--- config.mk ---
export PLATFORM = ihp-sg13g2
export DESIGN_NAME = clk_rate_ctrl
export DESIGN_NICKNAME = d
export VERILOG_FILES = /design/src/rtl/clk_rate_ctrl.sv
export SDC_FILE = /design/constraint.sdc
export NUM_CORES = 1
export LEC_CHECK = 0
export BUFFER_PORTS_ARGS = -buffer_cell sg13g2_buf_2
export CORE_MARGIN = 35
export CORE_UTILIZATION = 35
export CTS_CLUSTER_SIZE = 7
export DETAILED_ROUTE_END_ITERATION = 8
export HOLD_SLACK_MARGIN = 0.15
export PLACE_DENSITY = 0.5
export SETUP_SLACK_MARGIN = 0.15
export SYNTH_ARGS = -nofsm -noshare
export SYNTH_HDL_FRONTEND = slang
export SYNTH_SLANG_ARGS = --single-unit
--- constraint.sdc ---
create_clock -name clk -period 2.6 [get_ports clk]
set_input_delay 0.26 -clock clk [delete_from_list [all_inputs] [get_ports clk]]
set_output_delay 0.26 -clock clk [all_outputs]
set_load 0.02 [all_outputs]
--- src/rtl/clk_rate_ctrl.sv ---
// CPU clock generator: divides the board clock into clk_N using one of
// 2**SEL_W half-period divisors. Supports run, pause and single-step modes
// with glitch-free rate/mode changes, a rise strobe and a rise counter.
module clk_rate_ctrl #(
  parameter int unsigned      SEL_W  = 2,
  parameter int unsigned      CNT_W  = 32,
  parameter logic [CNT_W-1:0] DIV0   = CNT_W'(10000),
  parameter logic [CNT_W-1:0] DIV1   = CNT_W'(100000),
  parameter logic [CNT_W-1:0] DIV2   = CNT_W'(1000000),
  parameter logic [CNT_W-1:0] DIV3   = CNT_W'(10000000),
  parameter int unsigned      TCNT_W = 32
) (
  input  logic              clk,
  input  logic              clr,
  input  logic [SEL_W-1:0]  rate_sel,
  input  logic [1:0]        mode,
  input  logic              step,
  output logic              clk_N,
  output logic              tick,
  output logic [TCNT_W-1:0] tick_count,
  output logic              running
);

  typedef enum logic [2:0] {
    S_RUN,
    S_DRAIN,
    S_PAUSE,
    S_STEP_IDLE,
    S_STEP_HI,
    S_STEP_LO
  } state_t;

  state_t              state_q, state_d;
  logic [CNT_W-1:0]    cnt_q, cnt_d;
  logic [CNT_W-1:0]    div_q, div_d;
  logic                clk_n_q, clk_n_d;
  logic                tick_q, tick_d;
  logic [TCNT_W-1:0]   tick_count_q, tick_count_d;
  logic                step_q, step_d;

  logic [CNT_W-1:0]    rate_div;
  logic                last;
  logic                step_edge;
  state_t              target;

  // Divisor lookup; slots above 3 reuse DIV3, a zero divisor acts as 1.
  function automatic logic [CNT_W-1:0] div_of(input logic [SEL_W-1:0] sel);
    logic [CNT_W-1:0] d;
    int unsigned      s;
    s = 32'(sel);
    if (s == 0)      d = DIV0;
    else if (s == 1) d = DIV1;
    else if (s == 2) d = DIV2;
    else             d = DIV3;
    if (d == '0) d = CNT_W'(1);
    return d;
  endfunction

  // Shared decode: selected divisor, end of phase, step edge, mode target.
  always_comb begin
    rate_div  = div_of(rate_sel);
    last      = (cnt_q == div_q - CNT_W'(1));
    step_edge = step & ~step_q;
    case (mode)
      2'b00:   target = S_RUN;
      2'b10:   target = S_STEP_IDLE;
      default: target = S_PAUSE;
    endcase
  end

  // Next-state, counter and clk_N logic.
  always_comb begin
    state_d = state_q;
    cnt_d   = cnt_q;
    div_d   = div_q;
    clk_n_d = clk_n_q;
    step_d  = step;
    case (state_q)
      S_RUN: begin
        if (mode != 2'b00) begin
          // A high phase is always completed before parking low; if the
          // current cycle already ends it, fall and leave without DRAIN.
          if (!clk_n_q) begin
            state_d = target;
            cnt_d   = '0;
          end else if (last) begin
            clk_n_d = 1'b0;
            cnt_d   = '0;
            div_d   = rate_div;
            state_d = target;
          end else begin
            cnt_d   = cnt_q + CNT_W'(1);
            state_d = S_DRAIN;
          end
        end else if (last) begin
          cnt_d   = '0;
          clk_n_d = ~clk_n_q;
          div_d   = rate_div;
        end else begin
          cnt_d = cnt_q + CNT_W'(1);
        end
      end
      S_DRAIN: begin
        if (last) begin
          clk_n_d = 1'b0;
          cnt_d   = '0;
          div_d   = rate_div;
          state_d = target;
        end else begin
          cnt_d = cnt_q + CNT_W'(1);
        end
      end
      S_PAUSE: begin
        if (mode == 2'b00) begin
          state_d = S_RUN;
          cnt_d   = '0;
          div_d   = rate_div;
        end else if (mode == 2'b10) begin
          state_d = S_STEP_IDLE;
        end
      end
      S_STEP_IDLE: begin
        if (mode == 2'b00) begin
          state_d = S_RUN;
          cnt_d   = '0;
          div_d   = rate_div;
        end else if (mode != 2'b10) begin
          state_d = S_PAUSE;
        end else if (step_edge) begin
          clk_n_d = 1'b1;
          cnt_d   = '0;
          div_d   = rate_div;
          state_d = S_STEP_HI;
        end
      end
      S_STEP_HI: begin
        if (last) begin
          clk_n_d = 1'b0;
          cnt_d   = '0;
          state_d = S_STEP_LO;
        end else begin
          cnt_d = cnt_q + CNT_W'(1);
        end
      end
      S_STEP_LO: begin
        if (last) begin
          cnt_d   = '0;
          state_d = S_STEP_IDLE;
        end else begin
          cnt_d = cnt_q + CNT_W'(1);
        end
      end
      default: state_d = S_RUN;
    endcase
  end

  // Rise strobe and rise counter track the registered clk_N transition.
  always_comb begin
    tick_d       = clk_n_d & ~clk_n_q;
    tick_count_d = tick_count_q;
    if (tick_d) tick_count_d = tick_count_q + TCNT_W'(1);
  end

  // State registers with synchronous reset.
  always_ff @(posedge clk) begin
    if (clr) begin
      state_q      <= S_RUN;
      cnt_q        <= '0;
      div_q        <= rate_div;
      clk_n_q      <= 1'b0;
      tick_q       <= 1'b0;
      tick_count_q <= '0;
      step_q       <= 1'b0;
    end else begin
      state_q      <= state_d;
      cnt_q        <= cnt_d;
      div_q        <= div_d;
      clk_n_q      <= clk_n_d;
      tick_q       <= tick_d;
      tick_count_q <= tick_count_d;
      step_q       <= step_d;
    end
  end

  assign clk_N      = clk_n_q;
  assign tick       = tick_q;
  assign tick_count = tick_count_q;
  assign running    = (state_q == S_RUN);

endmodule

--- ihp-sg13g2_excerpts/config.mk ---
# From ihp-sg13g2/config.mk (excerpt)
# The design's config.mk overrides what is set with ?=.
export DONT_USE_CELLS += \
sg13g2_lgcp_1 \
sg13g2_sighold \
sg13g2_slgcp_1 \
sg13g2_dfrbp_2
export CORE_MARGIN ?= 17.5
export PLACE_DENSITY ?= 0.65
export MIN_ROUTING_LAYER    ?= Metal2
export MAX_ROUTING_LAYER    ?= Metal5
--- ihp-sg13g2_excerpts/tech.lef ---
# From ihp-sg13g2/lef/sg13g2_tech.lef (excerpt)
LAYER Metal2
  TYPE ROUTING ;
  DIRECTION VERTICAL ;
  PITCH 0.48 ;
  WIDTH 0.20 ;
END Metal2
LAYER Metal3
  TYPE ROUTING ;
  DIRECTION HORIZONTAL ;
  PITCH 0.42 ;
  WIDTH 0.20 ;
END Metal3
LAYER Metal4
  TYPE ROUTING ;
  DIRECTION VERTICAL ;
  PITCH 0.48 ;
  WIDTH 0.20 ;
END Metal4
LAYER Metal5
  TYPE ROUTING ;
  DIRECTION HORIZONTAL ;
  PITCH 0.42 ;
  WIDTH 0.20 ;
END Metal5
# From ihp-sg13g2/lef/sg13g2_stdcell.lef (excerpt)
SITE CoreSite
  CLASS CORE ;
  SIZE 0.48 BY 3.78 ;
END CoreSite
--- ihp-sg13g2_excerpts/setRC.tcl ---
# From ihp-sg13g2/setRC.tcl (excerpt)
# Resistance in kohm and capacitance in pF, per um of wire. Final timing uses extracted values instead.
set_layer_rc -layer Metal2 -resistance 2.53519E-03 -capacitance 1.69121E-04
set_layer_rc -layer Metal3 -resistance 1.54329E-03 -capacitance 1.82832E-04
set_layer_rc -layer Metal4 -resistance 6.31424E-04 -capacitance 1.66454E-04
set_layer_rc -layer Metal5 -resistance 6.84051E-04 -capacitance 8.57431E-05
set_wire_rc -signal -resistance 2.07259E-03 -capacitance 1.73072E-04
set_wire_rc -clock -resistance 2.48603E-03 -capacitance 1.44812E-04
--- ihp-sg13g2_excerpts/cells.lib ---
/* Parts of the Liberty data used for synthesis and timing (excerpt, values as in the source).
   Cells: for some kinds of gate, the type with the most instances after synthesis (run 1). Some
   cells of the worst setup path after synthesis (run 1) are included. Some of that path's arcs have
   their delay table, with only the index points near the path's slews and loads. Other cells,
   attributes and tables are omitted. */
/* ihp-sg13g2/lib/sg13g2_stdcell_typ_1p20V_25C.lib */
library (sg13g2_stdcell_typ_1p20V_25C) {
  delay_model : table_lookup;
  capacitive_load_unit (1,pf);
  leakage_power_unit : "1pW";
  time_unit : "1ns";
  voltage_unit : "1V";
  nom_temperature : 25;
  nom_voltage : 1.2;
  operating_conditions (sg13g2_stdcell_typ_1p20V_25C) {
    process : 1;
    temperature : 25;
    voltage : 1.2;
  }
  lu_table_template (TIMING_DELAY_7x7ds1) {
    variable_1 : input_net_transition;
    variable_2 : total_output_net_capacitance;
  }
  cell (sg13g2_a21oi_1) {
    area : 9.072;
    cell_leakage_power : 114.477;
    pin (Y) {
      direction : "output";
      function : "!((A1*A2)+B1)";
    }
    pin (A1) {
      direction : "input";
      capacitance : 0.00301392;
    }
    pin (A2) {
      direction : "input";
      capacitance : 0.00304949;
    }
    pin (B1) {
      direction : "input";
      capacitance : 0.00287829;
    }
  }
  cell (sg13g2_and4_2) {
    area : 16.3296;
    pin (X) {
      direction : "output";
      function : "(A*B*C*D)";
      timing () {
        related_pin : "D";
        timing_sense : positive_unate;
        timing_type : combinational;
        cell_rise (TIMING_DELAY_7x7ds1) {
          index_1 ("0.0186, 0.0966");
          index_2 ("0.001, 0.0468");
          values ( \
            "0.16799, 0.266941", \
            "0.1966, 0.295924" \
          );
        }
      }
    }
    pin (A) {
      direction : "input";
      capacitance : 0.00237367;
    }
    pin (B) {
      direction : "input";
      capacitance : 0.00249258;
    }
    pin (C) {
      direction : "input";
      capacitance : 0.00249039;
    }
    pin (D) {
      direction : "input";
      capacitance : 0.0024971;
    }
  }
  cell (sg13g2_buf_8) {
    area : 23.5872;
    pin (X) {
      direction : "output";
      function : "A";
      timing () {
        related_pin : "A";
        timing_sense : positive_unate;
        timing_type : combinational;
        cell_rise (TIMING_DELAY_7x7ds1) {
          index_1 ("0.0966, 0.174");
          index_2 ("0.001, 0.1872, 0.312");
          values ( \
            "0.0936785, 0.167695, 0.211413", \
            "0.118276, 0.194256, 0.23788" \
          );
        }
      }
    }
    pin (A) {
      direction : "input";
      capacitance : 0.00856578;
    }
  }
  cell (sg13g2_dfrbpq_1) {
    area : 48.9888;
    cell_leakage_power : 510.516;
    pin (Q) {
      direction : "output";
      function : "IQ";
      timing () {
        related_pin : "CLK";
        timing_sense : non_unate;
        timing_type : rising_edge;
        cell_rise (TIMING_DELAY_7x7ds1) {
          index_1 ("0.0186, 0.0966, 0.174");
          index_2 ("0.0234, 0.039, 0.0648");
          values ( \
            "0.221556, 0.264872, 0.336742", \
            "0.259702, 0.303134, 0.374646", \
            "0.28525, 0.328671, 0.400172" \
          );
        }
      }
    }
    pin (CLK) {
      direction : "input";
      capacitance : 0.00276968;
    }
    pin (D) {
      direction : "input";
      capacitance : 0.00141962;
    }
    pin (RESET_B) {
      direction : "input";
      capacitance : 0.00508666;
    }
    ff (IQ,IQN) {
      clear : "RESET_B'";
      clocked_on : "CLK";
      next_state : "D";
    }
  }
  cell (sg13g2_nand4_1) {
    area : 10.8864;
    pin (Y) {
      direction : "output";
      function : "!(A*B*C*D)";
      timing () {
        related_pin : "C";
        timing_sense : negative_unate;
        timing_type : combinational;
        cell_fall (TIMING_DELAY_7x7ds1) {
          index_1 ("0.0186, 0.0966, 0.174");
          index_2 ("0.001, 0.0234");
          values ( \
            "0.0791897, 0.257114", \
            "0.10484, 0.287102", \
            "0.122763, 0.31317" \
          );
        }
      }
    }
    pin (A) {
      direction : "input";
      capacitance : 0.00287103;
    }
    pin (B) {
      direction : "input";
      capacitance : 0.00301034;
    }
    pin (C) {
      direction : "input";
      capacitance : 0.00302907;
    }
    pin (D) {
      direction : "input";
      capacitance : 0.00299934;
    }
  }
  cell (sg13g2_nor2_1) {
    area : 7.2576;
    cell_leakage_power : 82.9235;
    pin (Y) {
      direction : "output";
      function : "!(A+B)";
    }
    pin (A) {
      direction : "input";
      capacitance : 0.00304068;
    }
    pin (B) {
      direction : "input";
      capacitance : 0.00291906;
    }
  }
  cell (sg13g2_nor3_2) {
    area : 16.3296;
    pin (Y) {
      direction : "output";
      function : "!(A+B+C)";
      timing () {
        related_pin : "A";
        timing_sense : negative_unate;
        timing_type : combinational;
        cell_rise (TIMING_DELAY_7x7ds1) {
          index_1 ("0.0966, 0.174, 0.3294, 0.6408");
          index_2 ("0.001, 0.0468, 0.078");
          values ( \
            "0.0948904, 0.301871, 0.439684", \
            "0.109775, 0.323608, 0.461461", \
            "0.128533, 0.362803, 0.502901", \
            "0.149125, 0.428172, 0.57874" \
          );
        }
      }
    }
    pin (A) {
      direction : "input";
      capacitance : 0.00575969;
    }
    pin (B) {
      direction : "input";
      capacitance : 0.0057518;
    }
    pin (C) {
      direction : "input";
      capacitance : 0.00557185;
    }
  }
  cell (sg13g2_o21ai_1) {
    area : 9.072;
    cell_leakage_power : 126.64;
    pin (Y) {
      direction : "output";
      function : "!((A1+A2)*B1)";
    }
    pin (A1) {
      direction : "input";
      capacitance : 0.00337155;
    }
    pin (A2) {
      direction : "input";
      capacitance : 0.0033406;
    }
    pin (B1) {
      direction : "input";
      capacitance : 0.00320963;
    }
  }
  cell (sg13g2_or3_1) {
    area : 12.7008;
    pin (X) {
      direction : "output";
      function : "(A+B+C)";
      timing () {
        related_pin : "C";
        timing_sense : positive_unate;
        timing_type : combinational;
        cell_fall (TIMING_DELAY_7x7ds1) {
          index_1 ("0.0966, 0.174");
          index_2 ("0.001, 0.0234");
          values ( \
            "0.141305, 0.216676", \
            "0.164365, 0.241043" \
          );
        }
      }
    }
    pin (A) {
      direction : "input";
      capacitance : 0.00259423;
    }
    pin (B) {
      direction : "input";
      capacitance : 0.00252763;
    }
    pin (C) {
      direction : "input";
      capacitance : 0.00240308;
    }
  }
}
# == Use of the excerpt's cells after synthesis (run 1) ==
# synth_cells_by_type
cell_type,n,area_um2
dfrbpq_1,78,3821.1
o21ai_1,58,526.2
nor2_1,46,333.8
a21oi_1,45,408.2
or3_1,22,279.4
nand4_1,19,206.8
nor3_2,4,65.3
buf_8,3,70.8
and4_2,1,16.3
other types (26),271,2783.1
all cells,547,8511.2

# == Slew, load and delay along the worst setup path after synthesis (run 1) ==
# Ideal clock, no wire load.
# synth_path_start
path_type,register -> register
launch_clk_at_ns,0.0000
# synth_path_arcs
cell_type,pins,edge_in_out,in_slew_ns,load_pF,arc_delay_ns
dfrbpq_1,CLK->Q,rise->rise,0.0000,0.0287,0.2272
buf_8,A->X,rise->rise,0.1244,0.0200,0.1101
and4_1,A->X,rise->rise,0.0285,0.0082,0.1444
and4_2,D->X,rise->rise,0.0604,0.0093,0.2013
nand4_1,D->Y,rise->fall,0.0557,0.0138,0.1979
nor3_2,A->Y,fall->rise,0.1944,0.0087,0.1487
buf_8,A->X,rise->rise,0.1104,0.0302,0.1097
nand4_1,C->Y,rise->fall,0.0325,0.0055,0.1193
or3_1,C->X,fall->fall,0.1165,0.0060,0.1641
a21oi_2,A2->Y,fall->rise,0.0442,0.0014,0.0613
# synth_capture
arrival_ns,1.4840
t_required_ns,2.4743
slack_ns,0.9902

==> summary.md, run 1 <==
| Metric | Value |
|---|---|
| Status | finished with violations |
| Violated checks | fanout limit |
| Drt total wl | 15.96 mm |
| Die Span Y | 225.9 µm |
| Worst Path Buf+Inv | 3 |
| Slew @ Worst Pin | 0.3792 ns |
| Vias in the first global route | 4,073 |
| Yosys top cell area share | 44.90% |
| Most frequent cells in the layout | 78 x dfrbpq_1, 78 x tiehi, 58 x o21ai_1 |
| Global Route Usage Sum | 4.285% |
| Tap cells | 0 |
| CP delay by family, top | simple AND/OR/NAND/NOR gates |
| Tmin final | 2.019 ns |
| Min-delay worst type | input pin to flop |
| Routed vias | 3,864 |
| Nets | 681 |
| Critical path fanouts, max | 8 |
| Worst-case clock buffer depth | 2 |
| CP peak stage delay | 0.28 ns |
| Max-cap viol count | 0 |
| Critical path class | flop to flop |
| DIE AREA | 51,050 µm² |
| Skew final | 0.003714 ns |
| Largest net degree at the start of global routing | 17 |
| Pwr/cell area | 322.4 nW/µm² |
| GRT overflow | 0 |
| Final TNS setup | 0 ns |
| Maximum VDD drop | 6.569 mV |
| Vias per cell | 5.733 |
| Area leader, netlist | dfrbpq_1 |
| RePlAce Congestion | 0.5000 |
| H-tree Lvls | 4 |
| Layout area overhead | 17.46% |
| Yosys warnings | 1 |
| Site Rows | 40 |
| Seq cells post-synth | 78 |
| Initial antenna violation count | 0 |
| Slowest cell on crit path | nand4_1 |
| Ratio of cells with drive above 1 in the final layout | 10.68% |
| Yosys cell types | 35 |
| Fraction of the cycle the final worst path needs | 77.65% |
| Critical path startpoint category | flop |
| Number of inserted diodes | 0 |
| PortBufs | 41 |
| Io pins | 42 |
| DR WL/cell | 23.68 µm |
| Core area | 23,510 µm² |
| CTS tree | done |
| Final hold vios | 0 |
| CTS resizes | 0 |
| Global-route wire length before repair | 25.78 mm |
| Slew margin rel. | 84.88% |
| Setup Buffers After CTS | 0 |
| Residual DRC | 0 |
| Max-fanout violation count | 1 |
| Initial DRT Pass Iterations | 4 |
| Leakage power | 886.2 nW |
| Crit path DAT | 2.19 ns |
| Total Power | 0.003223 W |
| Hold Buf Count CTS | 2 |
| Fmax | 0.4953 GHz |
| Cells after synthesis | 547 |
| CP cell instances | nand4_1 -> nor2_1 -> nand4_1 -> nor4_2 -> a21oi_1 -> buf_1 -> buf_1 -> buf_1 -> or3_1 -> a21oi_1 |
| Setup Viol. Count Final | 0 |
| Post-DRT Antenna Nets | 0 |
| Sequential-to-total area share from yosys stat | 44.90% |
| Initial Util | 36.20% |
| Sink Count | 78 |
| Die X | 225.9 µm |
| Worst-path clk slew | 0.03 ns |
| Max Transition Viols Final | 0 |
| Crit end category | flop |
| RSZ-0062 raised after global routing | false |
| Syn_area_per_cell | 15.56 µm² |
| CTS buffer count | 17 |
| Cell mode on critical path | buf_1 |
| Dpl hpwl | 12.47 mm |
| Crit path required time | 2.77 ns |
| Clock latency on the worst-skew pair | 0.30 ns |
| Iter 0 DRT Violations | 132 |
| Largest cells by area after synthesis | dfrbpq_1 45%, o21ai_1 6.2%, a21oi_1 4.8% |
| Mapped Area | 8511 µm² |
| Root buffer cell | buf_8 |
report_power, final:
part           internal (W)  switching [W]
clock network      0.000922       0.000400
registers           0.00166      0.0000226
logic             0.0000755       0.000142
total               0.00266       0.000565
final timing paths:
check / slack [ns] / cells past startpoint / endpoint / from
min reg2reg: 0.32 / 1 / div_q[18]$_SDFFCE_PN0P_ / div_q[18]$_SDFFCE_PN0P_
min: 0.19 / 2 / div_q[19]$_SDFFCE_PP0P_ / rate_sel[1]
max reg2reg: 0.58 / 10 / tick_count[28]$_SDFFE_PP0P_ / cnt_q[0]$_SDFFE_PP0P_
max: 0.58 / 10 / tick_count[28]$_SDFFE_PP0P_ / cnt_q[0]$_SDFFE_PP0P_
stage by stage:
stage                     util, %  hold WS, ns  setup slack [ns]  std cells  cell area [µm²]
final                       42.52       0.1936            0.5811        674             9997
after global routing        42.52       0.1726            0.3419        674             9997
after CTS                   42.52       0.1713            0.5360        674             9997
after detailed placement    39.14       0.3095            0.5555        653             9204
after global placement      39.14       0.3105            0.5761        653             9204
after floorplan                 -       0.2959            0.9903        624             9070
flip-flops by register name, summed over array words and instances (netlist names):
name        cells
cnt_q          32
tick_count     32
div_q           8
state_q         3
clk_N           1
step_q          1
tick            1
layout make-up:
class / count / area, µm²
repair buffers: 74 / 629.6
flip-flops and latches: 78 / 3821
fillers: 1470 / 13520
clock inverters: 2 / 10.89
tie cells: 78 / 566.1
multi-input cells: 401 / 4090
inverters: 24 / 130.6
clock buffers: 17 / 749.3
cell families (layout without fill, tap and decap cells):
logic type,after synthesis,count (layout),synth area share (%)
flip-flops,78,78,44.90
multiplexers,9,9,1.919
other,1,78,0.08527
XOR/XNOR,26,26,4.434
AO/OA/AOI/OAI,121,121,13.73
buffers and inverters,67,117,6.971
AND/OR/NAND/NOR,245,245,27.97
metal layers:
layer   global-route usage (%)  vias up  wire [µm]
Metal2                   10.38     1693       8797
Metal5                       0        -          0
Metal3                   7.082       30       6999
Metal4                       0        0        162
Metal1                       -     2141          -
cells in the mapped netlist, drive strengths merged:
master / instances
xnor2: 8
and4: 5
a221oi: 3
nor2b: 10
inv: 24
nand2b: 4
xor2: 18
dfrbpq: 78
or4: 11
a21o: 7
nand2: 45
nor2: 46
o21ai: 58
a22oi: 4
and3: 8
nand3b: 1
nor3: 17
nand4: 19
or2: 13
tiehi: 1
nand3: 24
buf: 43
and2: 12
mux2: 9
nor4: 8
or3: 22
a21oi: 49
Power figures use the tool's default switching activity.
==> run 2, diff against run 1 <==
--- a/config.mk
+++ b/config.mk
@@ -11,7 +11,7 @@
 export CTS_CLUSTER_SIZE = 7
 export DETAILED_ROUTE_END_ITERATION = 8
 export HOLD_SLACK_MARGIN = 0.15
-export PLACE_DENSITY = 0.5
+export PLACE_DENSITY = 0.52
 export SETUP_SLACK_MARGIN = 0.15
 export SYNTH_ARGS = -nofsm -noshare
 export SYNTH_HDL_FRONTEND = slang
==> constraint.sdc (replaced) <==
create_clock -name clk -period 1.7 [get_ports clk]
set_input_delay 0.17 -clock clk [delete_from_list [all_inputs] [get_ports clk]]
set_output_delay 0.17 -clock clk [all_outputs]
set_load 0.02 [all_outputs]
==> summary.md, run 2 (same netlist as run 1, synthesis figures left out) <==
| Metric | Value |
|---|---|
| Status | finished with violations (unchanged) |
| Violated checks | fanout limit (unchanged) |
| CP peak stage delay | 0.20 ns (was 0.28 ns) |
| Global Route Usage Sum | 4.462% (was 4.285%) |
| Critical path fanouts, max | 8 (unchanged) |
| CTS buffer count | 17 (unchanged) |
| Tap cells | 0 (unchanged) |
| Initial Util | 36.20% (unchanged) |
| Total Power | 0.005123 W (was 0.003223 W) |
| Drt total wl | 17.04 mm (was 15.96 mm) |
| Final TNS setup | 0 ns (unchanged) |
| Placed cells | 681 (was 653) |
| Skew final | 0.01060 ns (was 0.003714 ns) |
| Die Span Y | 225.9 µm (unchanged) |
| DIE AREA | 51,050 µm² (unchanged) |
| Nets | 747 (was 681) |
| Slowest cell on crit path | dfrbpq_2 (was nand4_1) |
| RR Endpoint | div_q[5]$_SDFFCE_PP0P_ (was tick_count[28]$_SDFFE_PP0P_) |
| Critical path startpoint category | flop (unchanged) |
| Global-route wire length before repair | 26.77 mm (was 25.78 mm) |
| Min-Delay Startpoint | mode[1] (was rate_sel[1]) |
| Max-cap viol count | 0 (unchanged) |
| Crit path required time | 1.88 ns (was 2.77 ns) |
| Hold depth | 5 (was 2) |
| Most frequent cells in the layout | 78 x tiehi, 76 x buf_1, 62 x dfrbpq_1 (was 78 x dfrbpq_1, 78 x tiehi, 58 x o21ai_1) |
| Worst-case clock buffer depth | 2 (unchanged) |
| Post-DRT Antenna Nets | 0 (unchanged) |
| Vias in the first global route | 4,205 (was 4,073) |
| Vias per cell | 5.564 (was 5.733) |
| Slew @ Worst Pin | 0.3612 ns (was 0.3792 ns) |
| Commonest non-fill, non-tap cell in the layout | tiehi |
| Crit end category | flop (unchanged) |
| H-tree Lvls | 4 (unchanged) |
| Leakage power | 828.9 nW (was 886.2 nW) |
| Tmin final | 1.608 ns (was 2.019 ns) |
| Fraction of the cycle the final worst path needs | 94.60% (was 77.65%) |
| Setup Viol. Count Final | 0 (unchanged) |
| RSZ-0062 raised after global routing | true (was false) |
| Io pins | 42 (unchanged) |
| Pwr/cell area | 458.2 nW/µm² (was 322.4 nW/µm²) |
| Iter 0 DRT Violations | 222 (was 132) |
| Hold Path End | state_q[1]$_SDFFE_PP0P_ (was div_q[19]$_SDFFCE_PP0P_) |
| GRT overflow | 0 (unchanged) |
| Die X | 225.9 µm (unchanged) |
| DR WL/cell | 22.63 µm (was 23.68 µm) |
| Clock latency on the worst-skew pair | 0.30 ns (about the same) |
| Min-delay worst type | input pin to flop (unchanged) |
| Initial antenna violation count | 0 (unchanged) |
| Number of inserted diodes | 0 (unchanged) |
| Final hold vios | 0 (unchanged) |
| Sink Count | 78 (unchanged) |
| Site Rows | 40 (unchanged) |
| Crit path DAT | 1.79 ns (was 2.19 ns) |
| Core area | 23,510 µm² (unchanged) |
| Post-Layout Cell Count | 753 (was 674) |
| Fmax | 0.6218 GHz (was 0.4953 GHz) |
| RePlAce Congestion | 0.4937 (was 0.5000) |
| Residual DRC | 0 (unchanged) |
| Worst reg-to-reg setup slack | 0.09 ns (was 0.58 ns) |
| Worst Path Buf+Inv | 4 (was 3) |
| Initial DRT Pass Iterations | 4 (unchanged) |
| Worst-path clk slew | 0.03 ns (about the same) |
| Critical path class | flop to flop (unchanged) |
| CP delay by family, top | buffers and inverters (was simple AND/OR/NAND/NOR gates) |
| Maximum VDD drop | 10.95 mV (was 6.569 mV) |
| Largest net degree at the start of global routing | 17 (unchanged) |
| PortBufs | 41 (unchanged) |
| Layout area overhead | 31.38% (was 17.46%) |
| Max Transition Viols Final | 0 (unchanged) |
| Root buffer cell | buf_8 (unchanged) |
| Slew margin rel. | 85.60% (was 84.88%) |
| R2R cell count | 11 (was 10) |
| Dpl hpwl | 12.81 mm (was 12.47 mm) |
| Max-fanout violation count | 1 (unchanged) |
| Routed vias | 4,190 (was 3,864) |
| CTS tree | done (unchanged) |
| CP cell instances | buf_2 -> buf_8 -> xnor2_1 -> mux2_1 -> a22oi_1 -> buf_2 -> nor2_2 -> and2_1 -> a221oi_1 -> buf_4 -> mux2_1 (was nand4_1 -> nor2_1 -> nand4_1 -> nor4_2 -> a21oi_1 -> buf_1 -> buf_1 -> buf_1 -> or3_1 -> a21oi_1) |
| CP startpoint | div_q[18]$_SDFFCE_PN0P_ (was cnt_q[0]$_SDFFE_PP0P_) |
| Ratio of cells with drive above 1 in the final layout | 20.58% (was 10.68%) |
| Worst R2R Start | div_q[18]$_SDFFCE_PN0P_ (was cnt_q[0]$_SDFFE_PP0P_) |
[run 2: changes by cell type in the layout (fill, tap and decap cells not counted), sizes merged]
cell / previous run / this run
buf: 89 / 165
dlygate4sd3: 2 / 5
[run 2: repair_timing]
| item | in CTS | in global routing |
|---|---|---|
| hold endpoints to repair | 11 | 0 |
| gates resized for setup | 19 | 68 |
| hold buffers | 5 | 0 |
| pin swaps | 15 | 65 |
| setup buffers | 10 | 25 |
| setup endpoints to repair | 56 | 65 |
[run 2: power breakdown]
part,switching [W],internal (W)
Sequential,0.0000348,0.00254
Combinational,0.000242,0.000165
Clock,0.000642,0.00150
Total,0.000919,0.00420
[run 2: worst max-delay path by stage]
stage	end	slack, ns	depth (start not counted)
global route	tick_count[25]$_SDFFE_PP0P_	-0.02	11
CTS	tick_count[25]$_SDFFE_PP0P_	0.11	12
detailed placement	div_q[13]$_DFFE_PP_	0.002	9
floorplan	tick_count[24]$_SDFFE_PP0P_	0.15	9
finish	div_q[5]$_SDFFCE_PP0P_	0.09	11
global placement	div_q[10]$_SDFFCE_PP1P_	0.03	9
[run 2: final cells by class]
type                            instances  area, µm²
Clock inverter                          2      10.89
Inverter                               24      130.6
Fill cell                            1428      12330
Sequential cell                        78       3850
Multi-Input combinational cell        401       4273
Timing Repair Buffer                  140       1508
Tie cell                               78      566.1
Clock buffer                           30      843.7
[run 2: metal layers]
| metal | GRT usage, % | vias up | wire length, µm |
|---|---|---|---|
| Metal1 | - | 2287 | - |
| Metal2 | 11.32 | 1843 | 9688 |
| Metal3 | 6.962 | 60 | 6984 |
| Metal4 | 0 | 0 | 367 |
| Metal5 | 0 | - | 0 |
[run 2: through the flow]
step           instance area (µm²)  hold WS (ns)  utilization (%)  setup WS, ns
6_report                     11180        0.2293            47.55       0.09175
5_1_grt                      11180        0.2448            47.55      -0.02075
4_1_cts                      10600        0.2114            45.06        0.1093
3_5_place_dp                  9478        0.3164            40.31      0.001720
3_3_place_gp                  9478        0.3101            40.31       0.03112
2_1_floorplan                 9076        0.2601                -        0.1473
[run 2: worst min-delay path, stage by stage]
cell and delay [ns]:
buf_2 0.09, inv_1 0.05, a22oi_1 0.07, o21ai_1 0.08, a21oi_1 0.03
==> run 3, diff against run 2 <==
--- a/config.mk
+++ b/config.mk
@@ -11,7 +11,7 @@
 export CTS_CLUSTER_SIZE = 7
 export DETAILED_ROUTE_END_ITERATION = 8
 export HOLD_SLACK_MARGIN = 0.15
-export PLACE_DENSITY = 0.52
+export PLACE_DENSITY = 0.5
 export SETUP_SLACK_MARGIN = 0.15
 export SYNTH_ARGS = -nofsm -noshare
 export SYNTH_HDL_FRONTEND = slang
==> constraint.sdc (replaced) <==
create_clock -name clk -period 2 [get_ports clk]
set_input_delay 0.2 -clock clk [delete_from_list [all_inputs] [get_ports clk]]
set_output_delay 0.2 -clock clk [all_outputs]
set_load 0.02 [all_outputs]
==> summary.md, run 3 (same netlist as run 1, synthesis figures left out) <==
| Metric | Value |
|---|---|
| Status | finished with violations (unchanged) |
| Violated checks | fanout limit (unchanged) |
| Tmin final | 1.710 ns (was 1.608 ns) |
| Tap cells | 0 (unchanged) |
| DIE AREA | 51,050 µm² (unchanged) |
| Maximum VDD drop | 25.51 mV (was 10.95 mV) |
| Core area | 23,510 µm² (unchanged) |
| Worst-case clock buffer depth | 2 (unchanged) |
| Skew final | 0.005959 ns (was 0.01060 ns) |
| Global-route wire length before repair | 25.52 mm (was 26.77 mm) |
| Initial Util | 36.20% (unchanged) |
| Die Span Y | 225.9 µm (unchanged) |
| Dpl hpwl | 12.57 mm (was 12.81 mm) |
| Vias per cell | 5.723 (was 5.564) |
| Io pins | 42 (unchanged) |
| DR WL/cell | 23.42 µm (was 22.63 µm) |
| PortBufs | 41 (unchanged) |
| Ratio of cells with drive above 1 in the final layout | 12.71% (was 20.58%) |
| Worst Path Buf+Inv | 3 (was 4) |
| Leakage power | 873.9 nW (was 828.9 nW) |
| Clock latency on the worst-skew pair | 0.30 ns (about the same) |
| Slew @ Worst Pin | 0.3901 ns (was 0.3612 ns) |
| Final TNS setup | 0 ns (unchanged) |
| Crit path required time | 2.18 ns (was 1.88 ns) |
| Largest net degree at the start of global routing | 17 (unchanged) |
| CTS tree | done (unchanged) |
| Worst-path clk slew | 0.03 ns (about the same) |
| Sink Count | 78 (unchanged) |
| Number of inserted diodes | 0 (unchanged) |
| Iter 0 DRT Violations | 125 (was 222) |
| CTS buffer count | 17 (unchanged) |
| Global Route Usage Sum | 4.311% (was 4.462%) |
| Layout area overhead | 20.89% (was 31.38%) |
| Max-fanout violation count | 1 (unchanged) |
| Fin util | 43.76% (was 47.55%) |
| RePlAce Congestion | 0.5015 (was 0.4937) |
| Setup Viol. Count Final | 0 (unchanged) |
| Nets | 707 (was 747) |
| Site Rows | 40 (unchanged) |
| Critical path class | flop to flop (unchanged) |
| Fmax | 0.5846 GHz (was 0.6218 GHz) |
| CP delay by family, top | simple AND/OR/NAND/NOR gates (was buffers and inverters) |
| Hold WS | 0.2588 ns (was 0.2293 ns) |
| Initial antenna violation count | 0 (unchanged) |
| Vias in the first global route | 4,075 (was 4,205) |
| Slew margin rel. | 84.44% (was 85.60%) |
| Max Transition Viols Final | 0 (unchanged) |
| Final worst slack | 0.2895 ns (was 0.09175 ns) |
| Place WS | 0.1380 ns (was 0.001720 ns) |
| Commonest non-fill, non-tap cell in the layout | tiehi (unchanged) |
| Post-Layout Cell Count | 700 (was 753) |
| Post-DRT Antenna Nets | 0 (unchanged) |
| Die X | 225.9 µm (unchanged) |
| Critical path startpoint category | flop (unchanged) |
| Drt total wl | 16.39 mm (was 17.04 mm) |
| Critical path fanouts, max | 6 (was 8) |
| Crit path DAT | 1.89 ns (was 1.79 ns) |
| Placed cells | 661 (was 681) |
| RSZ-0062 raised after global routing | false (was true) |
| Initial DRT Pass Iterations | 4 (unchanged) |
| Residual DRC | 0 (unchanged) |
| Fraction of the cycle the final worst path needs | 85.52% (was 94.60%) |
| CP cell instances | nand4_1 -> buf_1 -> nor4_2 -> nand4_1 -> buf_2 -> nor4_2 -> buf_2 -> nand3_1 -> xor2_1 -> nor2_1 (was buf_2 -> buf_8 -> xnor2_1 -> mux2_1 -> a22oi_1 -> buf_2 -> nor2_2 -> and2_1 -> a221oi_1 -> buf_4 -> mux2_1) |
| Min-delay worst type | input pin to flop (unchanged) |
| Root buffer cell | buf_8 (unchanged) |
| Most frequent cells in the layout | 78 x tiehi, 76 x dfrbpq_1, 58 x o21ai_1 (was 78 x tiehi, 76 x buf_1, 62 x dfrbpq_1) |
| CP peak stage delay | 0.23 ns (was 0.20 ns) |
| Routed vias | 4,006 (was 4,190) |
| Max-cap viol count | 0 (unchanged) |
| H-tree Lvls | 4 (unchanged) |
| Pwr/cell area | 408.1 nW/µm² (was 458.2 nW/µm²) |
| Crit end category | flop (unchanged) |
| GRT overflow | 0 (unchanged) |
| Slowest cell on crit path | dfrbpq_1 (was dfrbpq_2) |
| Final hold vios | 0 (unchanged) |
[run 3: cell count changes in the layout (fill, tap and decap cells not counted), moves of 5 or more]
cell / delta
a21oi_1: +14
a21oi_2: -14
buf_1: -37
buf_16: -5
buf_2: -5
buf_8: -7
dfrbpq_1: +14
dfrbpq_2: -14
nor2_1: +12
nor2_2: -12
[run 3: tightest hold or removal path, cell delays in order]
cell	delay, ns
buf_2	0.08
inv_1	0.05
a22oi_1	0.07
o21ai_1	0.09
a21oi_1	0.03
[run 3: layer usage]
layer | vias up | global-route usage (%) | wire length (µm)
Metal5 | - | 0 | 2
Metal1 | 2189 | - | -
Metal3 | 51 | 7.089 | 7229
Metal2 | 1764 | 10.48 | 8987
Metal4 | 2 | 0 | 175
[run 3: timing repair]
item                                    CTS  global route
gates resized for setup                   1             4
setup buffers                             3            11
endpoints found under the setup margin    2            26
pin swaps                                 1             6
endpoints found under the hold margin     7             0
cloned                                    0             0
hold buffers                              6             0
[run 3: report_power, final]
part           total, W  switching [W]  internal [W]
sequential      0.00219      0.0000311       0.00216
clock           0.00172       0.000521       0.00120
combinational  0.000289       0.000184      0.000105
total           0.00420       0.000736       0.00346
[run 3: path summary, 6_finish.rpt]
kind                                      end  cells after the start  slack [ns]                        start
hold / removal        state_q[1]$_SDFFE_PP0P_                      5        0.26                      mode[1]
setup reg to reg       cnt_q[30]$_SDFFE_PP0P_                     10        0.29        cnt_q[0]$_SDFFE_PP0P_
hold reg to reg   tick_count[31]$_SDFFE_PP0P_                      2        0.32  tick_count[31]$_SDFFE_PP0P_
setup / recovery       cnt_q[30]$_SDFFE_PP0P_                     10        0.29        cnt_q[0]$_SDFFE_PP0P_
[run 3: final cells by class]
cell class	instances	area [µm²]
timing repair buffer	100	912.6
inverter	24	130.6
sequential	78	3825
tie	78	566.1
clock buffer	17	749.3
fill	1449	13230
clock inverter	2	10.89
multi-input combinational	401	4095
[run 3: stage by stage]
step / total power (W) / instance area, µm²
floorplan: 0.002413 / 9070
global placement: 0.002490 / 9308
detailed placement: 0.002492 / 9308
CTS: 0.004241 / 10200
global route: 0.004347 / 10290
finish: 0.004200 / 10290
